$ cat config.mk
export PLATFORM = asap7
export DESIGN_NAME = line_buffer_win3x3
export DESIGN_NICKNAME = d
export VERILOG_FILES = /design/src/rtl/line_buffer_win3x3.sv
export SDC_FILE = /design/constraint.sdc
export NUM_CORES = 1
export LEC_CHECK = 0
export ABC_AREA = 1
export BUFFER_PORTS_ARGS = -buffer_cell BUFx2_ASAP7_75t_R
export CORE_AREA = 1 1 17.7 17.9
export CORNER = BC
export CTS_CLUSTER_DIAMETER = 25
export DETAILED_ROUTE_END_ITERATION = 10
export DIE_AREA = 0 0 18.7 18.9
export GPL_TIMING_DRIVEN = 0
export PLACE_DENSITY = 0.78
export SLEW_MARGIN = 20
export SYNTH_ARGS = -nofsm -noshare
export SYNTH_HDL_FRONTEND = slang
export SYNTH_SLANG_ARGS = --single-unit
$ cat constraint.sdc
# times in ps, capacitances in fF
create_clock -name clk -period 195 [get_ports clk]
set_input_delay 29.25 -clock clk [delete_from_list [all_inputs] [get_ports clk]]
set_output_delay 29.25 -clock clk [all_outputs]
set_load 1 [all_outputs]
$ cat src/rtl/line_buffer_win3x3.sv
// rtl/line_buffer_win3x3.sv - raster-order pixel stream to 3x3 sliding window with valid/ready handshake
module line_buffer_win3x3 #(
   parameter int IMG_W = 8,
   parameter int IMG_H = 8
) (
   input  logic       clk,
   input  logic       rst,
   input  logic [7:0] pix_in,
   input  logic       pix_valid,
   output logic       pix_ready,
   output logic [7:0] in0,
   output logic [7:0] in1,
   output logic [7:0] in2,
   output logic [7:0] in3,
   output logic [7:0] in4,
   output logic [7:0] in5,
   output logic [7:0] in6,
   output logic [7:0] in7,
   output logic [7:0] in8,
   output logic       start,
   input  logic       win_ready,
   output logic       frame_done
);

   localparam int CW = (IMG_W > 1) ? $clog2(IMG_W) : 1;
   localparam int RW = (IMG_H > 1) ? $clog2(IMG_H) : 1;

   logic [CW-1:0] col;
   logic [RW-1:0] row;
   logic [7:0]    linebuf1 [IMG_W];
   logic [7:0]    linebuf2 [IMG_W];
   logic [7:0]    lb_top;
   logic [7:0]    lb_mid;
   logic          accept;
   logic          col_last;
   logic          row_last;
   logic          qualify;

   // A held window blocks new pixels so the window registers never change under it
   assign pix_ready = !start || win_ready;
   assign accept    = pix_valid && pix_ready;
   assign col_last  = (col == CW'(IMG_W - 1));
   assign row_last  = (row == RW'(IMG_H - 1));
   assign qualify   = (row >= RW'(2)) && (col >= CW'(2));
   assign lb_top    = linebuf2[col];
   assign lb_mid    = linebuf1[col];

   // Raster position of the next pixel to be accepted
   always_ff @(posedge clk or posedge rst) begin
      if (rst) begin
         col <= '0;
         row <= '0;
      end else if (accept) begin
         if (col_last) begin
            col <= '0;
            row <= row_last ? '0 : row + RW'(1);
         end else begin
            col <= col + CW'(1);
         end
      end
   end

   // Line buffers keep the two previous rows; contents need no reset since
   // windows are only emitted once both rows have been written in this frame
   always_ff @(posedge clk) begin
      if (accept) begin
         linebuf2[col] <= lb_mid;
         linebuf1[col] <= pix_in;
      end
   end

   // Shift the 3x3 window left and load the new right column top to bottom
   always_ff @(posedge clk or posedge rst) begin
      if (rst) begin
         in0 <= '0; in1 <= '0; in2 <= '0;
         in3 <= '0; in4 <= '0; in5 <= '0;
         in6 <= '0; in7 <= '0; in8 <= '0;
      end else if (accept) begin
         in0 <= in1; in1 <= in2; in2 <= lb_top;
         in3 <= in4; in4 <= in5; in5 <= lb_mid;
         in6 <= in7; in7 <= in8; in8 <= pix_in;
      end
   end

   // Window-valid and end-of-frame flags: set by a qualifying accept, held while stalled
   always_ff @(posedge clk or posedge rst) begin
      if (rst) begin
         start      <= 1'b0;
         frame_done <= 1'b0;
      end else if (accept) begin
         start      <= qualify;
         frame_done <= qualify && row_last && col_last;
      end else if (win_ready) begin
         start      <= 1'b0;
         frame_done <= 1'b0;
      end
   end

endmodule

$ cat asap7_excerpts/config.mk
# Some lines of asap7/config.mk
# The design's config.mk overrides what is set with ?=.
export DONT_USE_CELLS          = *x1p*_ASAP7* *xp*_ASAP7*
export DONT_USE_CELLS          += SDF* ICG*
export PLACE_DENSITY ?= 0.60
export MIN_ROUTING_LAYER       ?= M2
export MIN_CLK_ROUTING_LAYER   ?= M4
export MAX_ROUTING_LAYER       ?= M7
$ cat asap7_excerpts/tech.lef
# Some lines of asap7/lef/asap7_tech_1x_201209.lef
LAYER M2
  TYPE ROUTING ;
  DIRECTION HORIZONTAL ;
  WIDTH 0.018 ;
  PITCH 0.045 0.036 ;
END M2
LAYER M3
  TYPE ROUTING ;
  DIRECTION VERTICAL ;
  PITCH 0.036 ;
  WIDTH 0.018 ;
END M3
LAYER M4
  TYPE ROUTING ;
  DIRECTION HORIZONTAL ;
  PITCH 0.048 ;
  WIDTH 0.024 ;
END M4
LAYER M5
  TYPE ROUTING ;
  DIRECTION VERTICAL ;
  PITCH 0.048 ;
  WIDTH 0.024 ;
END M5
LAYER M6
  TYPE ROUTING ;
  DIRECTION HORIZONTAL ;
  PITCH 0.064 ;
  WIDTH 0.032 ;
END M6
LAYER M7
  TYPE ROUTING ;
  DIRECTION VERTICAL ;
  PITCH 0.064 ;
  WIDTH 0.032 ;
  TYPE ROUTING ;
  DIRECTION VERTICAL ;
END M7
# Some lines of asap7/lef/asap7sc7p5t_28_R_1x_220121a.lef
SITE asap7sc7p5t
  CLASS CORE ;
  SIZE 0.054 BY 0.270 ;
END asap7sc7p5t
$ cat asap7_excerpts/setRC.tcl
# Some lines of asap7/setRC.tcl
# kohm/um and fF/um, for estimates until the routed wires are extracted.
set_layer_rc -layer M2 -resistance 4.62311E-02 -capacitance 1.84542E-01
set_layer_rc -layer M3 -resistance 3.63251E-02 -capacitance 1.53955E-01
set_layer_rc -layer M4 -resistance 2.03083E-02 -capacitance 1.89434E-01
set_layer_rc -layer M5 -resistance 1.93005E-02 -capacitance 1.71593E-01
set_layer_rc -layer M6 -resistance 1.18619E-02 -capacitance 1.76146E-01
set_layer_rc -layer M7 -resistance 1.25311E-02 -capacitance 1.47030E-01
set_wire_rc -signal -resistance 3.23151E-02 -capacitance 1.73323E-01
set_wire_rc -clock -resistance 5.13971E-02 -capacitance 1.44549E-01
$ cat asap7_excerpts/cells.lib
/* Excerpt of the cell library that the flow read, with its values unchanged. Cells: for some kinds
   of gate, the type with the most total area after synthesis (run 1). It also covers part of the
   worst setup path after layout (run 1). Delay tables are given for some arcs of that path, cut to
   the rows and columns near its slews and loads. The other tables are samples, cut to their first
   index points. Units and nominal conditions, the same in each file, are given once. Everything
   else is left out. */
/* asap7/lib/NLDM/asap7sc7p5t_AO_RVT_FF_nldm_211120.lib.gz */
library (asap7sc7p5t_AO_RVT_FF_nldm_211120) {
  delay_model : table_lookup;
  capacitive_load_unit (1,ff);
  leakage_power_unit : "1pW";
  time_unit : "1ps";
  voltage_unit : "1V";
  nom_temperature : 0;
  nom_voltage : 0.77;
  operating_conditions (PVT_0P77V_0C) {
    process : 1;
    temperature : 0;
    voltage : 0.77;
  }
  cell (AO21x1_ASAP7_75t_R) {
    area : 0.08748;
    leakage_power () {
      value : 82.0151;
    }
    pin (Y) {
      direction : output;
      function : "(A1 * A2) + (B)";
      max_capacitance : 46.08;
    }
    pin (A1) {
      direction : input;
      capacitance : 0.620008;
      rise_capacitance : 0.620008;
      fall_capacitance : 0.611597;
    }
    pin (A2) {
      direction : input;
      capacitance : 0.634173;
      rise_capacitance : 0.634173;
      fall_capacitance : 0.634001;
    }
    pin (B) {
      direction : input;
      capacitance : 0.634463;
      rise_capacitance : 0.626818;
      fall_capacitance : 0.634463;
    }
  }
}
/* asap7/lib/NLDM/asap7sc7p5t_INVBUF_RVT_FF_nldm_220122.lib.gz */
library (asap7sc7p5t_INVBUF_RVT_FF_nldm_211120) {
  lu_table_template (delay_template_7x7_x1) {
    variable_1 : input_net_transition;
    variable_2 : total_output_net_capacitance;
  }
  cell (BUFx12f_ASAP7_75t_R) {
    area : 0.26244;
    pin (Y) {
      direction : output;
      function : "A";
      max_capacitance : 368.64;
      timing () {
        related_pin : "A";
        timing_sense : positive_unate;
        timing_type : combinational;
        cell_fall (delay_template_7x7_x1) {
          index_1 ("5, 10, 20, 40");
          index_2 ("11.52, 23.04");
          values ( \
            "13.9989, 16.9135", \
            "15.603, 18.5397", \
            "18.6264, 21.5805", \
            "23.0763, 26.1282" \
          );
        }
      }
    }
    pin (A) {
      direction : input;
      capacitance : 2.60175;
      rise_capacitance : 2.60175;
      fall_capacitance : 2.59691;
    }
  }
  cell (INVx8_ASAP7_75t_R) {
    area : 0.1458;
    pin (Y) {
      direction : output;
      function : "!A";
      max_capacitance : 368.64;
      timing () {
        related_pin : "A";
        timing_sense : negative_unate;
        timing_type : combinational;
        cell_fall (delay_template_7x7_x1) {
          index_1 ("10, 20");
          index_2 ("11.52, 23.04, 46.08");
          values ( \
            "8.15963, 11.6302, 18.565", \
            "10.2705, 14.617, 21.7422" \
          );
        }
      }
    }
    pin (A) {
      direction : input;
      capacitance : 5.12139;
      rise_capacitance : 5.12139;
      fall_capacitance : 5.11801;
    }
  }
}
/* asap7/lib/NLDM/asap7sc7p5t_OA_RVT_FF_nldm_211120.lib.gz */
library (asap7sc7p5t_OA_RVT_FF_nldm_211120) {
  lu_table_template (delay_template_7x7_x1) {
    variable_1 : input_net_transition;
    variable_2 : total_output_net_capacitance;
  }
  power_lut_template (power_template_7x7_x1) {
    variable_1 : input_transition_time;
    variable_2 : total_output_net_capacitance;
  }
  cell (OAI21x1_ASAP7_75t_R) {
    area : 0.11664;
    leakage_power () {
      value : 91.5746;
    }
    pin (Y) {
      direction : output;
      function : "(!A1 * !A2) + (!B)";
      max_capacitance : 46.08;
      timing () {
        related_pin : "A1";
        timing_sense : negative_unate;
        timing_type : combinational;
        cell_fall (delay_template_7x7_x1) {
          index_1 ("10, 20");
          index_2 ("1.44, 2.88, 5.76");
          values ( \
            "8.20331, 11.2231, 17.0461", \
            "9.48916, 12.9308, 18.9553" \
          );
        }
      }
      internal_power () {
        related_pin : "B";
        when : "(!A1 * A2)";
        rise_power (power_template_7x7_x1) {
          index_1 ("5, 10");
          index_2 ("0.72, 1.44");
          values ( \
            "0.448331, 0.457", \
            "0.437945, 0.443176" \
          );
        }
      }
    }
    pin (A1) {
      direction : input;
      capacitance : 1.23921;
      rise_capacitance : 1.23921;
      fall_capacitance : 1.22492;
    }
    pin (A2) {
      direction : input;
      capacitance : 1.07892;
      rise_capacitance : 1.07761;
      fall_capacitance : 1.07892;
    }
    pin (B) {
      direction : input;
      capacitance : 1.37889;
      rise_capacitance : 1.37827;
      fall_capacitance : 1.37889;
    }
  }
}
/* asap7/lib/NLDM/asap7sc7p5t_SIMPLE_RVT_FF_nldm_211120.lib.gz */
library (asap7sc7p5t_SIMPLE_RVT_FF_nldm_250407) {
  lu_table_template (delay_template_7x7) {
    variable_1 : input_net_transition;
    variable_2 : total_output_net_capacitance;
  }
  cell (AND3x1_ASAP7_75t_R) {
    area : 0.08748;
    pin (Y) {
      direction : output;
      function : "(A * B * C)";
      max_capacitance : 46.08;
      timing () {
        related_pin : "C";
        timing_sense : positive_unate;
        timing_type : combinational;
        cell_rise (delay_template_7x7) {
          index_1 ("5, 10, 20, 40");
          index_2 ("0.72, 1.44, 2.88");
          values ( \
            "17.1344, 19.7394, 24.1915", \
            "17.804, 20.4043, 24.8589", \
            "19.0026, 21.6116, 26.0782", \
            "20.7297, 23.4116, 27.9541" \
          );
        }
      }
    }
    pin (A) {
      direction : input;
      capacitance : 0.653322;
      rise_capacitance : 0.652422;
      fall_capacitance : 0.653322;
    }
    pin (B) {
      direction : input;
      capacitance : 0.612447;
      rise_capacitance : 0.612447;
      fall_capacitance : 0.601276;
    }
    pin (C) {
      direction : input;
      capacitance : 0.645417;
      rise_capacitance : 0.645417;
      fall_capacitance : 0.633478;
    }
  }
  cell (NAND2x1_ASAP7_75t_R) {
    area : 0.08748;
    cell_leakage_power : 73.0228;
    leakage_power () {
      value : 73.0228;
    }
    pin (Y) {
      direction : output;
      function : "(!A) + (!B)";
      max_capacitance : 46.08;
    }
    pin (A) {
      direction : input;
      capacitance : 1.07898;
      rise_capacitance : 1.07898;
      fall_capacitance : 1.04531;
    }
    pin (B) {
      direction : input;
      capacitance : 1.08055;
      rise_capacitance : 1.07894;
      fall_capacitance : 1.08055;
    }
  }
  cell (NAND3x1_ASAP7_75t_R) {
    area : 0.16038;
    pin (Y) {
      direction : output;
      function : "(!A) + (!B) + (!C)";
      max_capacitance : 46.08;
      timing () {
        related_pin : "B";
        timing_sense : negative_unate;
        timing_type : combinational;
        cell_rise (delay_template_7x7) {
          index_1 ("10, 20, 40");
          index_2 ("0.72, 1.44");
          values ( \
            "10.8462, 12.8956", \
            "13.9325, 16.2046", \
            "18.5257, 21.4435" \
          );
        }
      }
    }
    pin (A) {
      direction : input;
      capacitance : 1.42068;
      rise_capacitance : 1.41627;
      fall_capacitance : 1.42068;
    }
    pin (B) {
      direction : input;
      capacitance : 1.38196;
      rise_capacitance : 1.38196;
      fall_capacitance : 1.33708;
    }
    pin (C) {
      direction : input;
      capacitance : 1.33341;
      rise_capacitance : 1.33341;
      fall_capacitance : 1.28371;
    }
  }
  cell (NOR2x1_ASAP7_75t_R) {
    area : 0.08748;
    cell_leakage_power : 45.8729;
    leakage_power () {
      value : 45.8729;
    }
    pin (Y) {
      direction : output;
      function : "(!A * !B)";
      max_capacitance : 46.08;
    }
    pin (A) {
      direction : input;
      capacitance : 1.08944;
      rise_capacitance : 1.05275;
      fall_capacitance : 1.08944;
    }
    pin (B) {
      direction : input;
      capacitance : 1.10419;
      rise_capacitance : 1.10419;
      fall_capacitance : 1.10223;
    }
  }
}
/* asap7/lib/NLDM/asap7sc7p5t_SEQ_RVT_FF_nldm_220123.lib */
library (asap7sc7p5t_SEQ_RVT_FF_nldm_220123) {
  power_lut_template (passive_power_template_7x1) {
    variable_1 : input_transition_time;
  }
  cell (DFFHQNx1_ASAP7_75t_R) {
    area : 0.2916;
    leakage_power () {
      value : 150.698;
    }
    pin (QN) {
      direction : output;
      function : "IQN";
      max_capacitance : 46.08;
    }
    pin (CLK) {
      direction : input;
      capacitance : 0.52201;
      rise_capacitance : 0.517449;
      fall_capacitance : 0.52201;
      internal_power () {
        when : "(!D * !QN)";
        fall_power (passive_power_template_7x1) {
          index_1 ("5, 10, 20");
          values ( \
            "0.729938, 0.724046, 0.718802" \
          );
        }
      }
    }
    pin (D) {
      direction : input;
      capacitance : 0.62135;
      rise_capacitance : 0.62135;
      fall_capacitance : 0.619256;
    }
    ff (IQN,IQNN) {
      clocked_on : "CLK";
      next_state : "!D";
    }
  }
}
---- Yosys cells after proc, flatten, opt, wreduce, memory -nomap -nowiden ----
Memory sizes are Yosys's and may differ from the RTL's. A register that Yosys moved wholly into a read port is not among the register bits.
Index checks and enable logic that the tools add are counted.
W data, S select, Z words.
storage, ports and cells
  register bits after elaboration ......... 72
  memory bits (writable) .................. 128
  input port bits ......................... 12
  output and inout port bits .............. 75
  memories kept ........................... 2
memories
  name      depth  bits a word  read ports  clocked after memory_dff  write ports  RTL line  source
  linebuf1  8      8            1           0                         1            30        logic [7:0] linebuf1 [IMG_W];
  linebuf2  8      8            1           1                         1            31        logic [7:0] linebuf2 [IMG_W];
cells by class
  add/subtract/negate cells ............... 2
  magnitude comparators ................... 2
  equal/unequal tests ..................... 2
  multiplexer cells ....................... 7
  reduce and logical (&&, ||, !) cells .... 8
operators with widths
  cell                   number
  $add A3 B1 Y3 const B  2
  $eq A3 B3 Y1 const B   2
  $ge A3 B2 Y1 const B   2
  $mux W3                2
  $mux W1                5
  $logic_and A1 B1 Y1    4
  $reduce_and A2 Y1      1
  $reduce_bool A2 Y1     1
  $logic_not A1 Y1       1
  $logic_or A1 B1 Y1     1

---- Longest topological paths before layout ----
Gate-level depths: netlist (run 1).
  word-level depth ........................ 5
  gate-level depth with buffers ........... 9
  mapped depth without buffers ............ 6

---- Worst setup path after synthesis (run 1) ----
OpenSTA, ideal clock, no wires.
  path kind ............................... reg2reg
  from .................................... register col[1]
  to ...................................... memory linebuf2[6][4]
  library setup time ...................... 15.4 ps
  arrival ................................. 172.0 ps
  setup slack ............................. 7.6 ps
  cell stages (with the launch flop) ...... 9
  path buffers ............................ 2
  period minus slack after synthesis ...... 187.4 ps
  path through ............................ DFFASRHQNx1 -> INVx4 -> NAND2x2 -> INVx4 -> AND3x1 -> BUFx4f -> BUFx12f -> OAI21x1 -> NAND2x1
on the way
  cells in the longest elaborated chain, start to end .. 1
ends and longest elaborated chain
  what                    RTL line  source
  start, declared         28        logic [CW-1:0] col;
  start signal, assigned  58        col <= col + CW'(1);
  $mem_v2 Z8 W8           -
  end, declared           31
Several ways; a longest one is shown, not always the timed one.

---- The excerpt's cells in the synthesized netlist (run 1) ----
instances and area
  library cell                   number  total area (um^2)
  DFFHQNx1                       128     37.325
  OAI21x1                        167     19.479
  AO21x1                         146     12.772
  NOR2x1                         142     12.422
  NAND2x1                        132     11.547
  AND3x1                         15      1.312
  NAND3x1                        8       1.283
  BUFx12f                        4       1.050
  types not in the excerpt (25)  328     52.619
  total                          1,070   149.810

---- Worst setup path after layout (run 1), arc by arc ----
Loads are pin plus wire capacitance. Wire resistance can move a delay away from a plain table lookup.
start of the path
  path kind ............................... reg2reg
  launch clock arrival .................... 73.2 ps
arcs
  library cell  pins       edge in and out  input wire delay (ps)  input slew (ps)  fanout  output load (fF)  arc delay (ps)  output arrival (ps)
  DFFASRHQNx1   CLK to QN  rise to rise     0.0                    12.2             2       2.40              46.4            119.5
  BUFx12        A to Y     rise to rise     0.2                    24.7             5       12.27             23.6            143.3
  INVx8         A to Y     rise to fall     3.1                    16.2             5       11.96             9.2             155.6
  BUFx12f       A to Y     fall to fall     0.7                    12.8             10      15.14             16.7            172.9
  BUFx12f       A to Y     fall to fall     2.0                    13.3             10      14.14             15.3            190.2
  NAND2x2       B to Y     fall to rise     4.9                    19.3             1       0.75              8.7             203.7
  AND3x1        C to Y     rise to rise     0.1                    11.8             1       1.61              21.0            224.9
  OAI21x1       A1 to Y    rise to fall     0.2                    14.8             1       2.21              10.4            235.5
  NAND3x1       B to Y     fall to rise     0.4                    18.2             1       0.67              13.2            249.1
end of the path
  arrival ................................. 249.2 ps
  data required time ...................... 249.9 ps
  setup slack ............................. 0.8 ps

==> results of run 1 <==
cells in the mapped netlist, types with 3 or more instances:
cell type | count | share of area
OAI21x1 | 167 | 0.13
AND2x4 | 5 | 0.0049
XOR2x2 | 4 | 0.0043
AND3x1 | 15 | 0.0088
BUFx12f | 4 | 0.0070
INVx1 | 82 | 0.024
AO21x2 | 4 | 0.0027
OAI22x1 | 16 | 0.016
NAND2x1 | 132 | 0.077
DFFASRHQNx1 | 80 | 0.20
DFFHQNx1 | 128 | 0.25
AOI211x1 | 8 | 0.0093
BUFx3 | 20 | 0.012
INVx4 | 3 | 0.0018
AND2x2 | 19 | 0.011
AOI21x1 | 19 | 0.015
BUFx4f | 15 | 0.012
NAND3x1 | 8 | 0.0086
NOR2x1 | 142 | 0.083
BUFx6f | 15 | 0.015
BUFx2 | 23 | 0.011
AO21x1 | 146 | 0.085
cell type report:
type,count,area [sq um]
inverter,88,4.16
fill,1439,99.6
tap,124,3.62
buffer,77,10.1
timing repair buffer,160,13.7
clock buffer,42,5.89
clock inverter,4,0.525
multi-input combinational,694,69.7
sequential,208,67.7
tie,80,3.50
cell usage in the layout (no fill, tap or decap), types with 5 or more instances in the layout:
cell type,n
DFFHQNx1,128
NAND3x1,8
NOR2x2,5
OAI22x1,16
AND3x1,15
BUFx2,136
AOI21x1,19
AO21x1,146
BUFx3,46
AOI211x1,8
OAI21x1,167
BUFx12f,12
BUFx6f,30
NAND2x1,130
BUFx8,24
TIEHIx1,80
AND2x2,19
AND2x4,5
DFFASRHQNx1,80
NOR2x1,139
BUFx4f,22
INVx1,81
sequential cells by signal, indices dropped and copies added, names as in the netlist:
register / count
in0: 8
in8: 8
in7: 8
in5: 8
in6: 8
linebuf1: 64
col: 3
start: 1
in1: 8
frame_done: 1
row: 3
in3: 8
in4: 8
linebuf2: 64
in2: 8
routing by layer:
metal	track usage	part of all wire
M2	0.276	0.38
M3	0.215	0.48
M4	0.0245	0.13
M5	0.0138	0.016
M6	0	0
M7	0	0
worst paths after layout:
kind	from	end	depth (start not counted)	slack, ps
setup / recovery	col[0]	in2[0]	8	0.8
hold / removal	pix_in[1]	linebuf1[2][1]	5	8
setup reg to reg	col[0]	in2[0]	8	0.8
hold reg to reg	linebuf1[3][7]	linebuf1[3][7]	1	36
max in group asynchronous	rst	row[0]	6	147
min in group asynchronous	rst	in6[6]	6	12
report_power, final:
part | internal [mW] | switching [mW]
clock network | 0.744 | 0.599
logic | 2.25 | 2.66
registers | 2.94 | 0.634
what timing repair did:
action / CTS / global route
pin swaps: 15 / 8
endpoints found under the hold margin: 100 / 2
hold buffers: 31 / 2
resized for setup: 8 / 38
setup buffers: 20 / 26
endpoints found under the setup margin: 88 / 108
cloned: 0 / 2
logic make-up (layout without fill, tap and decap cells):
family	after synthesis	count (layout)	share of synthesized area
AND/OR/NAND/NOR	326	326	0.198
flip-flops	208	208	0.452
buffers and inverters	167	371	0.0851
other	1	80	0.000292
AO/OA/AOI/OAI	363	363	0.260
XOR/XNOR	5	5	0.00535
critical path: stages, from the launching register on:
cell and delay, ps:
DFFASRHQNx1 46, BUFx12 24, INVx8 9, BUFx12f 17, BUFx12f 15, NAND2x2 9
AND3x1 21, OAI21x1 10, NAND3x1 13
through the flow:
| step | power, mW | setup TNS [ps] | setup WS [ps] |
|---|---|---|---|
| 2_1_floorplan | 7.15 | 0 | 7.65 |
| 3_3_place_gp | 7.90 | -2579 | -27.0 |
| 3_5_place_dp | 7.95 | -773 | -16.1 |
| 4_1_cts | 9.53 | -9.19 | -9.19 |
| 5_1_grt | 10.1 | -97.7 | -4.82 |
| 6_report | 9.82 | 0 | 0.775 |
==> impl_metrics.tcl, run 1 <==
set metrics [dict create \
    status "complete, no violations" \
    die_h_um 18.9 \
    fmax_mhz 5150 \
    relSlewSlack 0.794 \
    cp.arrival_ps 249 \
    hpwl_mm 2.32 \
    fp.dieArea_sq_um 353 \
    synthCells 1070 \
    drive_above_1_share 0.248 \
    port_buffers 77 \
    cts_htree_levels 1 \
    final_cells 1477 \
    final_cell_area_sq_um 179 \
    synth_cell_types 33 \
    wl_m4_um 401 \
    p_per_area_nw_per_um2 54900 \
    track_usage 0.108 \
    clk_pin_slew_ps 12 \
    dp_cells 1352 \
    critPathKind "flip-flop to flip-flop" \
    maxCapViolCount 0 \
    ys_ff_latch 208 \
    rsz0062_at_grt "yes" \
    wl_mm 3.21 \
    ir_worst_vdd_mv 24.6 \
    slew_viol_final 0 \
    routabilityCongestion 0.588 \
    num_rows 62 \
    wl_per_cell_um 2.17 \
    period_minus_slack_ps 194 \
    wl_m2_mm 1.22 \
    clk_latency_ps 74 \
    grt_pass1_vias 9125 \
    synthesis.area_sq_um 150 \
    final_core_util 0.642 \
    pin_count 87 \
    layout.nets 1346 \
    min_period_over_period 0.996 \
    postSynth.asyncResetShare 0.385 \
    antenna_cells 0 \
    root_buffer "BUFx4" \
    path_max_fanout 10 \
    finClkSkew_ps 6.06 \
    cts_buffer_depth 3 \
    synth_warnings 1 \
    hold_class "input port to flip-flop" \
    critPathLaunchType "flip-flop" \
    post-route-drc-count 0 \
    hold_slack_ps 7.92 \
    clkSinkCount 208 \
    tightest_slew_ps 65.9 \
    vias 10300 \
    cts_inserted_buffers 25 \
    cp.required_ps 250 \
    coreArea_sq_um 278 \
    drt_iter0_markers 196 \
    hold_violations 0 \
    die_w_um 18.7 \
    grt_overflow 0 \
    dr_wl_m3_mm 1.54 \
    critPathCaptureType "flip-flop" \
    grt_max_degree 32 \
    setup_violations 0 \
    dr.pass1.iters 4 \
    postSynthAreaPerCell_sq_um 0.140 \
    synth_seq_area_share 0.452 \
    viasPerCell 6.95 \
    grt_pass1_wl_mm 4.91 \
    start_util 0.538 \
    place_area_sq_um 163 \
    areaGrowthSynthToFinish_pct 19.4 \
    synth-main-ff-cell "DFFHQNx1" \
    cts_tree "built" \
    leakage_nw 98.2 \
    final_antenna_net_count 0 \
]
No activity file was read; power rests on OpenSTA's default activity.
==> inputs of run 2 (changes only) <==
- CORE_AREA: 1 1 17.7 17.9 -> 1 1 16.2 19.4
- DIE_AREA: 0 0 18.7 18.9 -> 0 0 17.2 20.4
==> impl_metrics.tcl, run 2 (synthesis results as in run 1) <==
set metrics [dict create \
    grt_pass1_vias 9232 \
    routabilityCongestion 0.573 \
    r2r_cells 9 \
    grt_overflow 0 \
    period_minus_slack_ps 199 \
    top_regs "linebuf1 x64, linebuf2 x64" \
    root_buffer "BUFx4" \
    r2r_end "in2[6]" \
    cp_slowest_cell "DFFASRHQNx1" \
    layout_commonest_cell "OAI21x1" \
    cp.required_ps 249 \
    critPathLaunchType "flip-flop" \
    leakage_nw 98.1 \
    cts_tree "built" \
    finClkSkew_ps 4.88 \
    cp_cell_sequence "BUFx12 -> INVx8 -> BUFx12f -> BUFx12f -> BUFx6f -> NAND2x1 -> AND3x1 -> OAI21x1 -> NAND3x1" \
    hold_violations 0 \
    grt_pass1_wl_mm 5.04 \
    ir_worst_vdd_mv 15.9 \
    final_cell_mix "167 x OAI21x1, 146 x AO21x1, 136 x NOR2x1" \
    final_antenna_net_count 0 \
    clkSinkCount 208 \
    cts_buffer_depth 3 \
    hold_class "input port to flip-flop" \
    die_h_um 20.4 \
    relSlewSlack 0.762 \
    hpwl_mm 2.38 \
    wl_mm 3.31 \
    port_buffers 77 \
    cts_inserted_buffers 23 \
    maxCapViolCount 0 \
    path_max_fanout 7 \
    multiInputGateArea_sq_um 70.0 \
    reg2reg_setup_slack_ps -4 \
    rsz0062_at_grt "yes" \
    num_rows 67 \
    fillers 1425 \
    drive_above_1_share 0.240 \
    tightest_slew_ps 76.1 \
    layout.nets 1331 \
    fp.dieArea_sq_um 351 \
    status "complete, but fails checks" \
    p_per_area_nw_per_um2 55600 \
    coreArea_sq_um 274 \
    track_usage 0.112 \
    pin_count 87 \
    violations "setup timing" \
    crit_path_end "in2[6]" \
    final_core_util 0.651 \
    setup_ws_ps -3.54 \
    post-route-drc-count 0 \
    crit_start "col[0]" \
    r2r-start "col[0]" \
    dr.pass1.iters 4 \
    areaGrowthSynthToFinish_pct 19.2 \
    clk_latency_ps 70 \
    setup_violations 8 \
    slew_viol_final 0 \
    critPathKind "flip-flop to flip-flop" \
    critical-path-max-stage-delay_ps 49 \
    hold_slack_ps 1.71 \
    vias 10200 \
    clk_pin_slew_ps 13 \
    final-seq-area_sq_um 67.7 \
    grt_max_degree 35 \
    start_util 0.546 \
    cts_htree_levels 1 \
    fmax_mhz 5040 \
    drt_iter0_markers 208 \
    cp.arrival_ps 252 \
    viasPerCell 6.94 \
    place_ws_ps -16.0 \
    antenna_cells 0 \
    min_period_over_period 1.02 \
    die_w_um 17.2 \
    wl_per_cell_um 2.26 \
    critPathCaptureType "flip-flop" \
    cpMostUsedCell "BUFx12f" \
]
[run 2: cell count changes in the layout (fill, tap and decap cells not counted), moves of 3 or more]
cell,change
BUFx12,+4
BUFx3,-13
BUFx6f,+12
BUFx2,-11
NOR2x2,+3
BUFx4f,-3
NOR2x1,-3
[run 2: how the worst min path moves through the flow]
stage	startpoint	end	slack, ps	cells after the start
after detailed placement	linebuf1[3][1]	linebuf1[3][1]	35	1
after global routing	pix_in[3]	linebuf1[3][3]	0.3	4
after CTS	pix_in[6]	in8[6]	0.2	3
after global placement	linebuf1[3][4]	linebuf1[3][4]	35	1
final	pix_in[3]	linebuf1[3][3]	2	4
after floorplan	linebuf1[3][0]	linebuf1[3][0]	34	1
[run 2: where the power goes]
part | internal (mW) | switching [mW] | leakage, nW
sequential | 2.94 | 0.641 | 28.8
clock | 0.798 | 0.569 | 5.28
combinational | 2.29 | 2.70 | 64.1
total | 6.02 | 3.92 | 98.1
[run 2: what timing repair did]
action / CTS / global route
cloned: 0 / 5
hold buffers: 20 / 1
resized for setup: 5 / 63
endpoints found under the hold margin: 102 / 1
pin swaps: 15 / 35
endpoints found under the setup margin: 106 / 80
setup buffers: 27 / 15
[run 2: metrics by stage]
step / TNS, ps / instances / instance area, sq um / power [mW]
floorplan: 0 / 1149 / 153 / 7.15
global placement: -2828 / 1360 / 163 / 7.91
detailed placement: -874 / 1362 / 163 / 7.96
CTS: 0 / 1449 / 174 / 9.61
global route: -135 / 1469 / 179 / 10.2
finish: -10.6 / 1469 / 179 / 9.94
[run 2: worst max-delay path, delay by kind of cell, from the launching register on]
kind | cells | cell delay [ps]
compound gates | 1 | 10
buf+inv | 5 | 77
flops | 1 | 49
simple gates | 3 | 38
[run 2: layout make-up]
type | count | area share
inverters | 88 | 0.0232
repair buffers | 147 | 0.0751
flip-flops and latches | 208 | 0.379
tie cells | 80 | 0.0196
clock buffers | 41 | 0.0349
well taps | 134 | 0.0219
plain buffers | 77 | 0.0548
multi-input cells | 694 | 0.392
[run 2: layer usage]
layer	track usage	up-vias	routed length [um]
M7	0	-	0
M6	0	0	0
M5	0.0168	0	70
M4	0.0198	77	326
M3	0.249	568	1750
M2	0.256	5659	1170
M1	-	3887	-
==> inputs of run 3 (changes only) <==
- CORE_AREA: 1 1 16.2 19.4 -> 1 1 15.5 18.5
- DIE_AREA: 0 0 17.2 20.4 -> 0 0 16.5 19.5
- PLACE_DENSITY: 0.78 -> 0.81
- clock period: 195 -> 190 ps (I/O delays scaled with it)
==> impl_metrics.tcl, run 3 (synthesis results as in run 1) <==
set metrics [dict create \
    critPathKind "flip-flop to flip-flop" \
    grt_pass1_vias 9480 \
    hpwl_mm 2.36 \
    cp.required_ps 246 \
    period_minus_slack_ps 198 \
    port_buffers 77 \
    setup_ws_ps -7.74 \
    hold_class "input port to flip-flop" \
    layout_commonest_cell "OAI21x1" \
    final_cell_mix "167 x OAI21x1, 146 x AO21x1, 135 x NOR2x1" \
    dp_cells 1356 \
    coreArea_sq_um 250 \
    clk_pin_slew_ps 13 \
    grt_max_degree 36 \
    fp.dieArea_sq_um 322 \
    finClkSkew_ps 7.21 \
    start_util 0.599 \
    fmax_mhz 5060 \
    cp.arrival_ps 254 \
    wl_per_cell_um 2.24 \
    drive_above_1_share 0.246 \
    cts_inserted_buffers 23 \
    root_buffer "BUFx4" \
    viasPerCell 6.97 \
    setup_violations 25 \
    die_h_um 19.5 \
    slew_viol_final 0 \
    grt_use_m3 0.274 \
    p_per_area_nw_per_um2 56800 \
    min_period_over_period 1.04 \
    cts_buffer_depth 3 \
    dr.pass1.iters 3 \
    busiest_layer "M2" \
    final_antenna_net_count 0 \
    relSlewSlack 0.786 \
    status "complete, but fails checks" \
    cts_tree "built" \
    vias 10300 \
    routabilityCongestion 0.593 \
    cts_htree_levels 1 \
    antenna_cells 0 \
    layout.nets 1340 \
    maxCapViolCount 0 \
    critPathCaptureType "flip-flop" \
    m2_usage 0.286 \
    ir_worst_vdd_mv 13.9 \
    areaGrowthSynthToFinish_pct 19.3 \
    num_rows 64 \
    pin_count 87 \
    violations "setup timing" \
    drt_iter0_markers 180 \
    final_core_util 0.714 \
    grt_pass1_wl_mm 5.11 \
    tightest_slew_ps 68.3 \
    m4_usage 0.0249 \
    final_cells 1471 \
    die_w_um 16.5 \
    critPathLaunchType "flip-flop" \
    rsz0062_at_grt "yes" \
    hold_slack_ps 4.12 \
    track_usage 0.126 \
    wl_mm 3.30 \
    clkSinkCount 208 \
    clk_latency_ps 73 \
    grt_overflow 0 \
    top_regs "linebuf1 x64, linebuf2 x64" \
    leakage_nw 98.3 \
    tns_ps -77.0 \
    post-route-drc-count 0 \
    path_max_fanout 8 \
    hold_violations 0 \
]
run 3: worst paths after layout:
kind | cells past startpoint | endpoint | start | slack, ps
max | 10 | in5[2] | col[0] | -8
min | 3 | in8[7] | pix_in[7] | 4
max reg2reg | 10 | in5[2] | col[0] | -8
min reg2reg | 1 | linebuf1[3][4] | linebuf1[3][4] | 35
max in group asynchronous | 7 | in6[7] | rst | 133
min in group asynchronous | 6 | in6[3] | rst | 8
run 3: repair_timing:
item                       4_1_cts  5_1_grt
gates cloned                     6        0
pin swaps                       28       19
setup endpoints to repair      125      128
setup buffers                   37        5
gates resized for setup         53        9
hold endpoints to repair       100        5
hold buffers                    27        2
run 3: stage by stage:
| stage | power [mW] | setup slack [ps] | instance area (sq um) |
|---|---|---|---|
| floorplan | 7.34 | 2.65 | 153 |
| CTS | 10.1 | -11.3 | 178 |
| global placement | 8.10 | -34.6 | 163 |
| global route | 10.4 | -12.6 | 179 |
| detailed placement | 8.16 | -21.8 | 163 |
| finish | 10.1 | -7.74 | 179 |
run 3: where the power goes:
group | switching, mW | internal, mW | total, mW
clock network | 0.585 | 0.802 | 1.39
registers | 0.660 | 3.02 | 3.68
logic | 2.77 | 2.32 | 5.08
run 3: per-layer routing:
layer	share of wire	vias to the layer above	wire length, um
M5	0.028	0	91
M6	0	0	0
M4	0.11	82	371
M3	0.53	601	1740
M1	-	3904	-
M2	0.33	5664	1100
M7	0	-	0
run 3: critical path, cell delays in order (launching register included):
cell and delay [ps]:
DFFASRHQNx1 47, BUFx12 24, INVx8 11, BUFx12f 15, BUFx6f 13, NOR2x2 6
OAI21x1 10, AOI21x1 12, BUFx6f 19, OAI21x1 9, NAND2x1 9
run 3: area by class of cell:
class                   instances  area [sq um]
multi-input cells             694          69.9
repair buffers                156          13.7
inverters                      88          4.16
clock buffers                  40          6.14
tie cells                      80          3.50
plain buffers                  77          9.91
well taps                     128          3.73
flip-flops and latches        208          67.7
fillers                      1286          71.4
